Note: the PDK is modified. The flow below ran on IHP SG13G2 with a modified .lib file, in which the cells' delays, pin capacitances and power were randomly rescaled. The results are therefore not those of the original IHP SG13G2. The other PDK files (.lef, .gds, wire RC) are unchanged.

### src/rtl/fetch_pc_unit.sv
// fetch_pc_unit: fetch PC with stall/flush/redirect and optional BTB + 2-bit predictor (BTB_PREDICT_EN)
module fetch_pc_unit #(
   parameter int              XLEN      = 32,
   parameter logic [XLEN-1:0] RESET_PC  = '0,
   parameter int              BTB_DEPTH = 16,
   parameter int              IDX_W     = $clog2(BTB_DEPTH)
) (
   input  logic            clk_i,
   input  logic            rst_i,
   input  logic            start_i,
   input  logic            stall_i,
   input  logic            jump_i,
   input  logic [XLEN-1:0] jump_target_i,
   input  logic            redirect_i,
   input  logic [XLEN-1:0] redirect_pc_i,
   input  logic            upd_valid_i,
   input  logic [XLEN-1:0] upd_pc_i,
   input  logic            upd_taken_i,
   input  logic [XLEN-1:0] upd_target_i,
   output logic [XLEN-1:0] pc_o,
   output logic            valid_o,
   output logic            pred_taken_o,
   output logic [XLEN-1:0] pred_pc_o,
   output logic            flush_o
);
   localparam int TAG_W = XLEN - IDX_W - 2;
   logic [XLEN-1:0] pc_q, pc_plus4;
   logic            hold;
   assign pc_o     = pc_q;
   assign pc_plus4 = pc_q + XLEN'(4);
   assign hold     = !redirect_i && !jump_i && (stall_i || !start_i);
   assign flush_o  = rst_i & (redirect_i | jump_i);
   always_ff @(posedge clk_i or negedge rst_i)
      if (!rst_i) begin
         pc_q    <= RESET_PC;
         valid_o <= 1'b0;
      end else begin
         pc_q    <= redirect_i ? redirect_pc_i : jump_i ? jump_target_i : hold ? pc_q : pred_pc_o;
         valid_o <= start_i & (redirect_i | jump_i | !stall_i);
      end
`ifdef BTB_PREDICT_EN
   logic [BTB_DEPTH-1:0] v_q;
   logic [1:0]           cnt_q [BTB_DEPTH];
   logic [TAG_W-1:0]     tag_q [BTB_DEPTH];
   logic [XLEN-1:0]      tgt_q [BTB_DEPTH];
   logic [IDX_W-1:0]     l_idx, u_idx;
   logic [TAG_W-1:0]     l_tag, u_tag;
   logic                 u_hit, unused_lsb;
   logic [1:0]           u_cnt;
   assign l_idx        = pc_q[IDX_W+1:2];
   assign l_tag        = pc_q[XLEN-1:IDX_W+2];
   assign u_idx        = upd_pc_i[IDX_W+1:2];
   assign u_tag        = upd_pc_i[XLEN-1:IDX_W+2];
   assign unused_lsb   = ^upd_pc_i[1:0];
   assign u_cnt        = cnt_q[u_idx];
   assign u_hit        = v_q[u_idx] && tag_q[u_idx] == u_tag;
   assign pred_taken_o = v_q[l_idx] && tag_q[l_idx] == l_tag && cnt_q[l_idx][1];
   assign pred_pc_o    = pred_taken_o ? tgt_q[l_idx] : pc_plus4;
   // not-taken misses never allocate; taken misses replace the entry weakly-taken
   always_ff @(posedge clk_i or negedge rst_i)
      if (!rst_i) begin
         v_q <= '0;
         for (int i = 0; i < BTB_DEPTH; i++) cnt_q[i] <= 2'b01;
      end else if (upd_valid_i && (u_hit || upd_taken_i)) begin
         v_q[u_idx]   <= 1'b1;
         cnt_q[u_idx] <= !u_hit ? 2'b10 : upd_taken_i ? (u_cnt == 2'b11 ? u_cnt : u_cnt + 2'd1)
                                                      : (u_cnt == 2'b00 ? u_cnt : u_cnt - 2'd1);
      end
   always_ff @(posedge clk_i)
      if (upd_valid_i && upd_taken_i) begin
         tag_q[u_idx] <= u_tag;
         tgt_q[u_idx] <= upd_target_i;
      end
`else
   logic unused_upd;
   assign unused_upd   = ^{upd_valid_i, upd_pc_i, upd_taken_i, upd_target_i};
   assign pred_taken_o = 1'b0;
   assign pred_pc_o    = pc_plus4;
`endif
endmodule

### config.mk
export PLATFORM = ihp-sg13g2
export DESIGN_NAME = fetch_pc_unit
export DESIGN_NICKNAME = d
export VERILOG_FILES = /design/src/rtl/fetch_pc_unit.sv
export SDC_FILE = /design/constraint.sdc
export NUM_CORES = 1
export LEC_CHECK = 0
export ABC_AREA = 0
export BUFFER_PORTS_ARGS = -buffer_cell sg13g2_buf_4
export CAP_MARGIN = 20
export CORE_MARGIN = 22
export CORE_UTILIZATION = 47
export DETAILED_ROUTE_END_ITERATION = 8
export LIB_FILES = /design/modified/sg13g2_stdcell_typ_1p20V_25C.lib
export PLACE_DENSITY_LB_ADDON = 0.08
export SLEW_MARGIN = 10
export SYNTH_ARGS = -nofsm -noshare
export SYNTH_HDL_FRONTEND = slang
export SYNTH_SLANG_ARGS = --single-unit
### constraint.sdc
create_clock -name clk_i -period 4.35 [get_ports clk_i]
set_input_delay 0.87 -clock clk_i [delete_from_list [all_inputs] [get_ports clk_i]]
set_output_delay 0.87 -clock clk_i [all_outputs]
set_load 0.05 [all_outputs]
### ihp-sg13g2_excerpts/config.mk
# Excerpt of ihp-sg13g2/config.mk
# A value set with ?= is a default, which the design's own settings replace.
export DONT_USE_CELLS += \
sg13g2_lgcp_1 \
sg13g2_sighold \
sg13g2_slgcp_1 \
sg13g2_dfrbp_2
export IO_PLACER_V ?= Metal2
export IO_PLACER_H ?= Metal3
export CORE_MARGIN ?= 17.5
export PLACE_DENSITY ?= 0.65
export MIN_ROUTING_LAYER    ?= Metal2
export MAX_ROUTING_LAYER    ?= Metal5
### ihp-sg13g2_excerpts/tech.lef
# Excerpt of ihp-sg13g2/lef/sg13g2_tech.lef
LAYER Metal2
  TYPE ROUTING ;
  DIRECTION VERTICAL ;
  PITCH 0.48 ;
  WIDTH 0.20 ;
END Metal2
LAYER Metal3
  TYPE ROUTING ;
  DIRECTION HORIZONTAL ;
  PITCH 0.42 ;
  WIDTH 0.20 ;
END Metal3
LAYER Metal4
  TYPE ROUTING ;
  DIRECTION VERTICAL ;
  PITCH 0.48 ;
  WIDTH 0.20 ;
END Metal4
LAYER Metal5
  TYPE ROUTING ;
  DIRECTION HORIZONTAL ;
  PITCH 0.42 ;
  WIDTH 0.20 ;
END Metal5
# Excerpt of ihp-sg13g2/lef/sg13g2_stdcell.lef
SITE CoreSite
  CLASS CORE ;
  SIZE 0.48 BY 3.78 ;
END CoreSite
### ihp-sg13g2_excerpts/setRC.tcl
# Excerpt of ihp-sg13g2/setRC.tcl
# kohm/um and pF/um, for estimates until the routed wires are extracted.
set_layer_rc -layer Metal2 -resistance 2.53519E-03 -capacitance 1.69121E-04
set_layer_rc -layer Metal3 -resistance 1.54329E-03 -capacitance 1.82832E-04
set_layer_rc -layer Metal4 -resistance 6.31424E-04 -capacitance 1.66454E-04
set_layer_rc -layer Metal5 -resistance 6.84051E-04 -capacitance 8.57431E-05
set_wire_rc -signal -resistance 2.07259E-03 -capacitance 1.73072E-04
set_wire_rc -clock -resistance 2.48603E-03 -capacitance 1.44812E-04
### ihp-sg13g2_excerpts/modified/cells.lib
/* modified .lib: these are not the original PDK's values */
/* An excerpt, not the whole library; the values are the modified ones that the flow read. Cells:
   for some kinds of gate, the type with the most instances after synthesis. Some cells of the worst
   setup path after layout are included. Delay tables are given for some arcs of that path, cut to
   the rows and columns near its slews and loads. Further tables are examples, with their first few
   index points only. Everything else is left out. */
/* /design/modified/sg13g2_stdcell_typ_1p20V_25C.lib (modified) */
library (sg13g2_stdcell_typ_1p20V_25C) {
  delay_model : table_lookup;
  capacitive_load_unit (1,pf);
  leakage_power_unit : "1pW";
  time_unit : "1ns";
  voltage_unit : "1V";
  input_threshold_pct_fall : 50;
  input_threshold_pct_rise : 50;
  nom_voltage : 1.2;
  output_threshold_pct_fall : 50;
  output_threshold_pct_rise : 50;
  slew_lower_threshold_pct_fall : 20;
  slew_lower_threshold_pct_rise : 20;
  slew_upper_threshold_pct_fall : 80;
  slew_upper_threshold_pct_rise : 80;
  power_lut_template (POWER_7x7ds1) {
    variable_1 : input_transition_time;
    variable_2 : total_output_net_capacitance;
  }
  lu_table_template (TIMING_DELAY_7x7ds1) {
    variable_1 : input_net_transition;
    variable_2 : total_output_net_capacitance;
  }
  power_lut_template (passive_POWER_7x1ds1) {
    variable_1 : input_transition_time;
  }
  cell (sg13g2_a22oi_1) {
    area : 10.8486;
    cell_leakage_power : 120.813;
    pin (Y) {
      direction : "output";
      function : "!((A1*A2)+(B1*B2))";
      max_capacitance : 0.3;
      timing () {
        related_pin : "A1";
        timing_sense : negative_unate;
        timing_type : combinational;
        cell_rise (TIMING_DELAY_7x7ds1) {
          index_1 ("0.0186, 0.0966");
          index_2 ("0.001, 0.0234, 0.039");
          values ( \
            "0.0508308, 0.174417, 0.259197", \
            "0.0771063, 0.205725, 0.290855" \
          );
        }
      }
    }
    pin (A1) {
      direction : "input";
      capacitance : 0.00285532;
    }
    pin (A2) {
      direction : "input";
      capacitance : 0.00284803;
    }
    pin (B1) {
      direction : "input";
      capacitance : 0.00279484;
    }
    pin (B2) {
      direction : "input";
      capacitance : 0.00277416;
    }
  }
  cell (sg13g2_and2_1) {
    area : 9.072;
    cell_leakage_power : 154.123;
    pin (X) {
      direction : "output";
      function : "(A*B)";
      max_capacitance : 0.3;
    }
    pin (A) {
      direction : "input";
      capacitance : 0.00211032;
    }
    pin (B) {
      direction : "input";
      capacitance : 0.00210498;
    }
  }
  cell (sg13g2_and4_2) {
    area : 16.3296;
    pin (X) {
      direction : "output";
      function : "(A*B*C*D)";
      max_capacitance : 0.6;
      timing () {
        related_pin : "D";
        timing_sense : positive_unate;
        timing_type : combinational;
        cell_rise (TIMING_DELAY_7x7ds1) {
          index_1 ("0.0966, 0.174, 0.3294");
          index_2 ("0.001, 0.0468, 0.078");
          values ( \
            "0.287036, 0.432049, 0.501859", \
            "0.318736, 0.464917, 0.534487", \
            "0.369135, 0.519059, 0.589298" \
          );
        }
      }
    }
    pin (A) {
      direction : "input";
      capacitance : 0.00197015;
    }
    pin (B) {
      direction : "input";
      capacitance : 0.00206884;
    }
    pin (C) {
      direction : "input";
      capacitance : 0.00206702;
    }
    pin (D) {
      direction : "input";
      capacitance : 0.00207259;
    }
  }
  cell (sg13g2_buf_1) {
    area : 7.2576;
    cell_leakage_power : 119.142;
    pin (X) {
      direction : "output";
      function : "A";
      max_capacitance : 0.3;
    }
    pin (A) {
      direction : "input";
      capacitance : 0.00165227;
    }
  }
  cell (sg13g2_buf_4) {
    area : 14.5152;
    pin (X) {
      direction : "output";
      function : "A";
      max_capacitance : 1.2;
      timing () {
        related_pin : "A";
        timing_sense : positive_unate;
        timing_type : combinational;
        cell_rise (TIMING_DELAY_7x7ds1) {
          index_1 ("0.0966, 0.174");
          index_2 ("0.001, 0.0936");
          values ( \
            "0.115939, 0.195035", \
            "0.146331, 0.227974" \
          );
        }
      }
    }
    pin (A) {
      direction : "input";
      capacitance : 0.00270257;
    }
  }
  cell (sg13g2_dfrbpq_1) {
    area : 48.9888;
    cell_leakage_power : 617.724;
    pin (Q) {
      direction : "output";
      function : "IQ";
      max_capacitance : 0.3;
      timing () {
        related_pin : "CLK";
        timing_sense : non_unate;
        timing_type : rising_edge;
        cell_rise (TIMING_DELAY_7x7ds1) {
          index_1 ("0.0186, 0.0966, 0.174");
          index_2 ("0.0234, 0.039");
          values ( \
            "0.35449, 0.423795", \
            "0.415523, 0.485014", \
            "0.4564, 0.525874" \
          );
        }
      }
    }
    pin (CLK) {
      direction : "input";
      capacitance : 0.00285277;
      internal_power () {
        rise_power (passive_POWER_7x1ds1) {
          index_1 ("0.0186, 0.0966");
          values ( \
            "0.00961072, 0.00927463" \
          );
        }
      }
    }
    pin (D) {
      direction : "input";
      capacitance : 0.00146221;
    }
    pin (RESET_B) {
      direction : "input";
      capacitance : 0.00523926;
    }
    ff (IQ,IQN) {
      clear : "RESET_B'";
      clocked_on : "CLK";
      next_state : "D";
    }
  }
  cell (sg13g2_inv_1) {
    area : 5.4432;
    cell_leakage_power : 65.5233;
    pin (Y) {
      direction : "output";
      function : "!(A)";
      max_capacitance : 0.3;
      timing () {
        related_pin : "A";
        timing_sense : negative_unate;
        timing_type : combinational;
        cell_rise (TIMING_DELAY_7x7ds1) {
          index_1 ("0.0186, 0.0966, 0.174");
          index_2 ("0.001, 0.0234, 0.039");
          values ( \
            "0.0172743, 0.0713134, 0.107635", \
            "0.0334601, 0.106998, 0.144767", \
            "0.0415458, 0.135265, 0.177439" \
          );
        }
      }
    }
    pin (A) {
      direction : "input";
      capacitance : 0.00255203;
    }
  }
  cell (sg13g2_mux2_1) {
    area : 18.144;
    cell_leakage_power : 320.241;
    pin (X) {
      direction : "output";
      function : "(!S*A0)+(S*A1)";
      max_capacitance : 0.3;
      timing () {
        related_pin : "A0";
        timing_sense : positive_unate;
        timing_type : combinational;
        cell_rise (TIMING_DELAY_7x7ds1) {
          index_1 ("0.0186, 0.0966, 0.174");
          index_2 ("0.001, 0.0234, 0.039");
          values ( \
            "0.0863164, 0.163473, 0.211971", \
            "0.125117, 0.202637, 0.251241", \
            "0.151521, 0.230016, 0.278776" \
          );
        }
      }
    }
    pin (A0) {
      direction : "input";
      capacitance : 0.00289177;
    }
    pin (A1) {
      direction : "input";
      capacitance : 0.00299999;
    }
    pin (S) {
      direction : "input";
      capacitance : 0.00525232;
    }
  }
  cell (sg13g2_nand2_1) {
    area : 7.2576;
    cell_leakage_power : 64.184;
    pin (Y) {
      direction : "output";
      function : "!(A*B)";
      max_capacitance : 0.3;
    }
    pin (A) {
      direction : "input";
      capacitance : 0.00271277;
    }
    pin (B) {
      direction : "input";
      capacitance : 0.00279943;
    }
  }
  cell (sg13g2_nand4_1) {
    area : 10.8864;
    pin (Y) {
      direction : "output";
      function : "!(A*B*C*D)";
      max_capacitance : 0.3;
      timing () {
        related_pin : "D";
        timing_sense : negative_unate;
        timing_type : combinational;
        cell_fall (TIMING_DELAY_7x7ds1) {
          index_1 ("0.0186, 0.0966, 0.174, 0.3294");
          index_2 ("0.001, 0.0234, 0.039");
          values ( \
            "0.109502, 0.344375, 0.506139", \
            "0.143608, 0.38278, 0.545021", \
            "0.16698, 0.413736, 0.576687", \
            "0.201287, 0.4673, 0.634348" \
          );
        }
      }
    }
    pin (A) {
      direction : "input";
      capacitance : 0.00269877;
    }
    pin (B) {
      direction : "input";
      capacitance : 0.00282972;
    }
    pin (C) {
      direction : "input";
      capacitance : 0.00284733;
    }
    pin (D) {
      direction : "input";
      capacitance : 0.00281938;
    }
  }
  cell (sg13g2_nor2_1) {
    area : 7.2576;
    cell_leakage_power : 73.8019;
    pin (Y) {
      direction : "output";
      function : "!(A+B)";
      max_capacitance : 0.3;
    }
    pin (A) {
      direction : "input";
      capacitance : 0.0031319;
    }
    pin (B) {
      direction : "input";
      capacitance : 0.00300663;
    }
  }
  cell (sg13g2_nor4_1) {
    area : 10.8864;
    pin (Y) {
      direction : "output";
      function : "!(A+B+C+D)";
      max_capacitance : 0.3;
      timing () {
        related_pin : "B";
        timing_sense : negative_unate;
        timing_type : combinational;
        cell_rise (TIMING_DELAY_7x7ds1) {
          index_1 ("0.3294, 0.6408");
          index_2 ("0.001, 0.0234, 0.039");
          values ( \
            "0.220545, 0.581509, 0.812889", \
            "0.257512, 0.67092, 0.912994" \
          );
        }
      }
    }
    pin (A) {
      direction : "input";
      capacitance : 0.00307635;
    }
    pin (B) {
      direction : "input";
      capacitance : 0.00309309;
    }
    pin (C) {
      direction : "input";
      capacitance : 0.0030615;
    }
    pin (D) {
      direction : "input";
      capacitance : 0.00291757;
    }
  }
  cell (sg13g2_o21ai_1) {
    area : 9.072;
    cell_leakage_power : 158.3;
    pin (Y) {
      direction : "output";
      function : "!((A1+A2)*B1)";
      max_capacitance : 0.3;
      timing () {
        related_pin : "A1";
        timing_sense : negative_unate;
        timing_type : combinational;
        cell_rise (TIMING_DELAY_7x7ds1) {
          index_1 ("0.0186, 0.0966");
          index_2 ("0.001, 0.0234, 0.039");
          values ( \
            "0.0741941, 0.248226, 0.367392", \
            "0.105837, 0.284196, 0.403676" \
          );
        }
      }
      internal_power () {
        related_pin : "B1";
        rise_power (POWER_7x7ds1) {
          index_1 ("0.0186, 0.0966");
          index_2 ("0.001, 0.0234, 0.039");
          values ( \
            "0.00103568, 0.00134975, 0.00134509", \
            "0.000941892, 0.00120541, 0.00122924" \
          );
        }
      }
    }
    pin (A1) {
      direction : "input";
      capacitance : 0.00310183;
    }
    pin (A2) {
      direction : "input";
      capacitance : 0.00307335;
    }
    pin (B1) {
      direction : "input";
      capacitance : 0.00295286;
    }
  }
  cell (sg13g2_or2_1) {
    area : 9.072;
    cell_leakage_power : 149.363;
    pin (X) {
      direction : "output";
      function : "(A+B)";
      max_capacitance : 0.3;
      timing () {
        related_pin : "A";
        timing_sense : positive_unate;
        timing_type : combinational;
        cell_rise (TIMING_DELAY_7x7ds1) {
          index_1 ("0.0186, 0.0966, 0.174");
          index_2 ("0.001, 0.0234");
          values ( \
            "0.0501664, 0.108883", \
            "0.0832421, 0.142425", \
            "0.104572, 0.164529" \
          );
        }
      }
    }
    pin (A) {
      direction : "input";
      capacitance : 0.00207375;
    }
    pin (B) {
      direction : "input";
      capacitance : 0.00192958;
    }
  }
  cell (sg13g2_tielo) {
    area : 7.2576;
    cell_leakage_power : 45.1214;
    pin (L_LO) {
      direction : "output";
      function : "0";
    }
  }
  cell (sg13g2_xnor2_1) {
    area : 14.5152;
    cell_leakage_power : 253.197;
    pin (Y) {
      direction : "output";
      function : "!(A^B)";
      max_capacitance : 0.3;
      timing () {
        related_pin : "B";
        timing_sense : non_unate;
        timing_type : combinational;
        cell_rise (TIMING_DELAY_7x7ds1) {
          index_1 ("0.174, 0.3294");
          index_2 ("0.001, 0.0234, 0.039");
          values ( \
            "0.150031, 0.4033, 0.550264", \
            "0.188705, 0.499902, 0.660432" \
          );
        }
      }
      internal_power () {
        related_pin : "B";
        rise_power (POWER_7x7ds1) {
          index_1 ("0.0186, 0.0966");
          index_2 ("0.001, 0.0234, 0.039");
          values ( \
            "0.00890922, 0.00887219, 0.00867007", \
            "0.00853157, 0.00870813, 0.00866523" \
          );
        }
      }
    }
    pin (A) {
      direction : "input";
      capacitance : 0.00579044;
    }
    pin (B) {
      direction : "input";
      capacitance : 0.00524096;
    }
  }
}
The following results are with the modified .lib, not the original.
# Yosys cells after proc, flatten, opt, wreduce, memory -nomap -nowiden

Cells that the tools add are included.

Register bits after elaboration: 33
Output and inout bits: 67

Reductions and logical operators: 7
Bitwise logic cells: 4
Muxes and demuxes: 3
Add/sub/neg operators: 1
Eq/ne operators: 1

Operators with widths:

| kind                                          | number |
|---|---|
| two-way mux 32 bit                            | 3 |
| adder 32 x 3 -> 32 bit, second input constant | 1 |
| zero test 1 bit                               | 4 |
| inequality test 3 bit, second input constant  | 1 |
| AND 1 bit                                     | 2 |
| logical AND 1 bit                             | 2 |
| bitwise OR 1 bit                              | 2 |
| logical OR 1 bit                              | 1 |

# Longest topological paths before layout

Word-level depth: 6
Gate-level depth with buffers: 7

# Least setup slack after synthesis

Ideal clock, no wire load.

Kind: register to output
Start: register pc_q[4], in the netlist pc_o[4]
End: output port pred_pc_o[26]
Arrival: 2405 ps
Path slack: 1075 ps
Stages on the path, launching flop included: 6
Buffers on the path: 0
Cells stage by stage: dfrbpq_1 > and4_2 > nand4_1 > nor4_1 > nand3_1 > xnor2_1

Cells in the longest elaborated chain, start to end: 1

RTL lines:

| item                     | line | source |
|---|---|---|
| start: declaration       | 27   | `logic [XLEN-1:0] pc_q, pc_plus4;` |
| start signal: assignment | 38   | `pc_q <= redirect_i ? redirect_pc_i : jump_i ? jump_target_i : hold ? pc_q : pred_pc_o;` |
| adder 32 x 3 -> 32 bit   | 30   | `assign pc_plus4 = pc_q + XLEN'(4);` |
| end: declaration         | 23   | `output logic [XLEN-1:0] pred_pc_o,` |

No other way between the ends.

# Final worst setup path

Start: register pc_q[3], in the netlist pc_o[3]
End: output port pred_pc_o[26]

The elaborated chain is that of the path after synthesis.

# Use of the excerpt's cells after synthesis

Instances and area:

| cell type                     | number | total area (µm²) |
|---|---|---|
| dfrbpq_1                      | 33     | 1616.6 |
| o21ai_1                       | 30     | 272.2 |
| xnor2_1                       | 29     | 420.9 |
| nand2_1                       | 27     | 196.0 |
| a22oi_1                       | 25     | 271.2 |
| buf_1                         | 21     | 152.4 |
| inv_1                         | 17     | 92.5 |
| nand4_1                       | 15     | 163.3 |
| nor2_1                        | 15     | 108.9 |
| and2_1                        | 9      | 81.6 |
| mux2_1                        | 6      | 108.9 |
| nor4_1                        | 4      | 43.5 |
| or2_1                         | 2      | 18.1 |
| and4_2                        | 1      | 16.3 |
| tielo                         | 1      | 7.3 |
| types not in the excerpt (14) | 86     | 992.5 |
| total                         | 321    | 4562.3 |

# Slew, load and delay along the final worst setup path

Loads are pin plus wire capacitance. Wire resistance can move a delay away from a plain table lookup.

Kind: register to output
Launch clock arrival: 0.2189 ns

Arc by arc:

| cell type | timing arc | edge in and out | wire delay to the input (ns) | input transition (ns) | fanout | load capacitance (pF) | arc delay (ns) |
|---|---|---|---|---|---|---|---|
| dfrbpq_1  | CLK -> Q   | rise -> rise    | 0.0000                       | 0.0472                | 7      | 0.0375                | 0.4393 |
| and4_2    | D -> X     | rise -> rise    | 0.0005                       | 0.2514                | 4      | 0.0191                | 0.4022 |
| nand4_1   | D -> Y     | rise -> fall    | 0.0002                       | 0.1118                | 4      | 0.0196                | 0.3482 |
| nor4_1    | B -> Y     | fall -> rise    | 0.0003                       | 0.3368                | 2      | 0.0163                | 0.4679 |
| nand3_1   | C -> Y     | rise -> fall    | 0.0004                       | 0.4182                | 2      | 0.0113                | 0.2864 |
| xnor2_1   | B -> Y     | fall -> rise    | 0.0001                       | 0.1963                | 1      | 0.0033                | 0.1826 |
| buf_4     | A -> X     | rise -> rise    | 0.0000                       | 0.1400                | 1      | 0.0555                | 0.1798 |

Arrival: 2.5279 ns
Required time: 3.4800 ns
Path slack: 0.9521 ns

The following results are with the modified .lib, not the original.
==> qor.csv <==
metric,value,unit
gp_congestion,0.571,
ys_seq_elements,33,
diodes,0,
drt-metal2-wl,7540,µm
ir_worst_vdd,1.42,mV
syn_nets,457,
start_util,49.1,%
tightestPinTransition,496,ps
postCtsResizedCells,0,
synth_top_area_cell,dfrbpq_1,
drv_cap,0,
syn_avg_cell_area,14.2,µm²
synth_area_leaders,"dfrbpq_1, xnor2_1, o21ai_1, a22oi_1, nand2_1",
synth_top_area_share,35.4,%
holdPathStages,2,
power.density,128,mW/mm²
yosysSeqAreaShare,35.4,%
relSlewSlack,80.2,%
final_core_util,71.9,%
drt_first_pass_iters,4,
fin_nets,603,
skew,5.36,ps
hpwl,11600,µm
h-tree-depth,3,
postCtsHoldBufs,0,
reg2regPathDepth,6,
hold_path.class,reg2reg,
vias_per_cell,5.91,
cts_buffers,9,
drv_slew,0,
drc,0,
placed_cells,456,
rows,25,
core_area,0.00930,mm²
critical-path-slowest-cell,nor4_1,
area_delta_synth_final,46.5,%
die_h,143,µm
num_tap_cells,0,
port_buffers,135,
cp.arrival,2530,ps
numClockSinks,33,
worst-setup-path-type,reg2out,
synthCells,321,
end_kind,output port,
routed_wl,13900,µm
synth.cell_area,0.00456,mm²
cts_tree,done,
metal4RoutedLength,236,µm
critPathMaxFanout,7,
grt_pass1_vias,2819,
grt_antenna_before_repair,0,
required,3480,ps
p_leak,201,nW
outcome,finished clean,
rsz0062_at_grt,false,
stdcell_count,472,
final_cell_mix,"buf_4, dfrbpq_1, o21ai_1",
cts_setup_buffers,0,
via_count,2790,
period_share,78.1,%
die_w,143,µm
setup_viol,0,
hold_violations,0,
cpPeakStageDelay,470,ps
synth.distinct_cells,29,
dp_worst_setup_slack,1210,ps
grt_pass1_wl,20600,µm
place_area,0.00645,mm²
fmax,0.294,GHz
grt_max_degree,9,
clk_pin_slew,50,ps
drtIter0Drc,225,
finalSetupTns,0,ps
final_common_cell,buf_4,
cts_root_buf,buf_4,
routedWlPerCell,29.5,µm
wl_metal3,6160,µm
worstPathCellList,"and4_2, nand4_1, nor4_1, nand3_1, xnor2_1, buf_4",
design_area,0.00669,mm²
drive_above_1_share,33.1,%
drv_fanout,0,
overflow,0,
clockBufferDepth,2,
highest_layer,Metal4,
track_usage,9.38,%
ios,203,
min_period,3400,ps
drtAntennaViolNets,0,
yosys_warnings,1,
cp-start-kind,flop,
worstSkewPairLatency,220,ps
setup_ws,952,ps
die-area,0.0203,mm²
## sequential cells by signal, indices dropped and copies added (netlist names)
name     count
pc_o        32
valid_o      1
## cells in the mapped netlist
library cell  count
and4_2            1
or3_1             1
a221oi_1          3
inv_1            17
buf_2             2
nand2b_1          6
or3_2             1
nor2b_1           5
nand3_1          14
xnor2_1          29
a21oi_1          16
a22oi_1          25
nand4_1          15
tielo             1
buf_1            21
dfrbpq_1         33
a21o_1            7
buf_8             4
nor4_1            4
and4_1            1
nor4_2            3
nand2_1          27
nor2_1           15
or2_1             2
o21ai_1          30
nor3_1           12
xor2_1           11
and2_1            9
mux2_1            6
## path summary, 6_finish.rpt
check	slack [ps]	endpoint	startpoint
min reg2reg	490	pc_o[1]	pc_o[1]
min	490	pc_o[1]	pc_o[1]
max	950	pred_pc_o[26]	pc_o[3]
min in group asynchronous	900	pc_o[20]	rst_i
max reg2reg	1870	pc_o[25]	pc_o[2]
max in group asynchronous	2740	pc_o[31]	rst_i
## worst max-delay path, delay by kind of cell (launching register included)
| kind | cells | cell delay, ps |
|---|---|---|
| buffers and inverters | 1 | 180 |
| DFF | 1 | 440 |
| xor gates and xnor gates | 1 | 180 |
| and+or+nand+nor | 4 | 1510 |
## through the flow
step           total power, W  hold WS [ps]
4_1_cts              0.000860           496
3_3_place_gp         0.000694           460
3_5_place_dp         0.000699           474
2_1_floorplan        0.000598           633
5_1_grt              0.000891           522
6_report             0.000854           492
## per-layer routing
layer | vias up | global-route usage (%)
Metal5 | - | 0
Metal3 | 41 | 14.1
Metal4 | 0 | 0
Metal1 | 1453 | -
Metal2 | 1296 | 24.7
## layout make-up
cell class | count | area (µm²)
sequential | 33 | 1620
inverter | 17 | 92.5
fill | 462 | 2610
timing repair buffer | 162 | 2160
clock buffer | 16 | 232
multi-input combinational | 243 | 2580
tie | 1 | 7.26
## power by group
part / internal [W] / switching [W]
combinational: 0.0000919 / 0.000191
sequential: 0.000385 / 0.0000270
clock: 0.0000787 / 0.0000805
## cells by family after synthesis
kind of cell	count (synthesis)	synth area share, %
buf+inv	44	7.83
other cells	1	0.159
compound gates	81	18.0
flops	33	35.4
simple gates	116	23.5
xor+xnor	40	12.7
mux	6	2.39
Note: power is estimated with default switching activity, not from simulation.
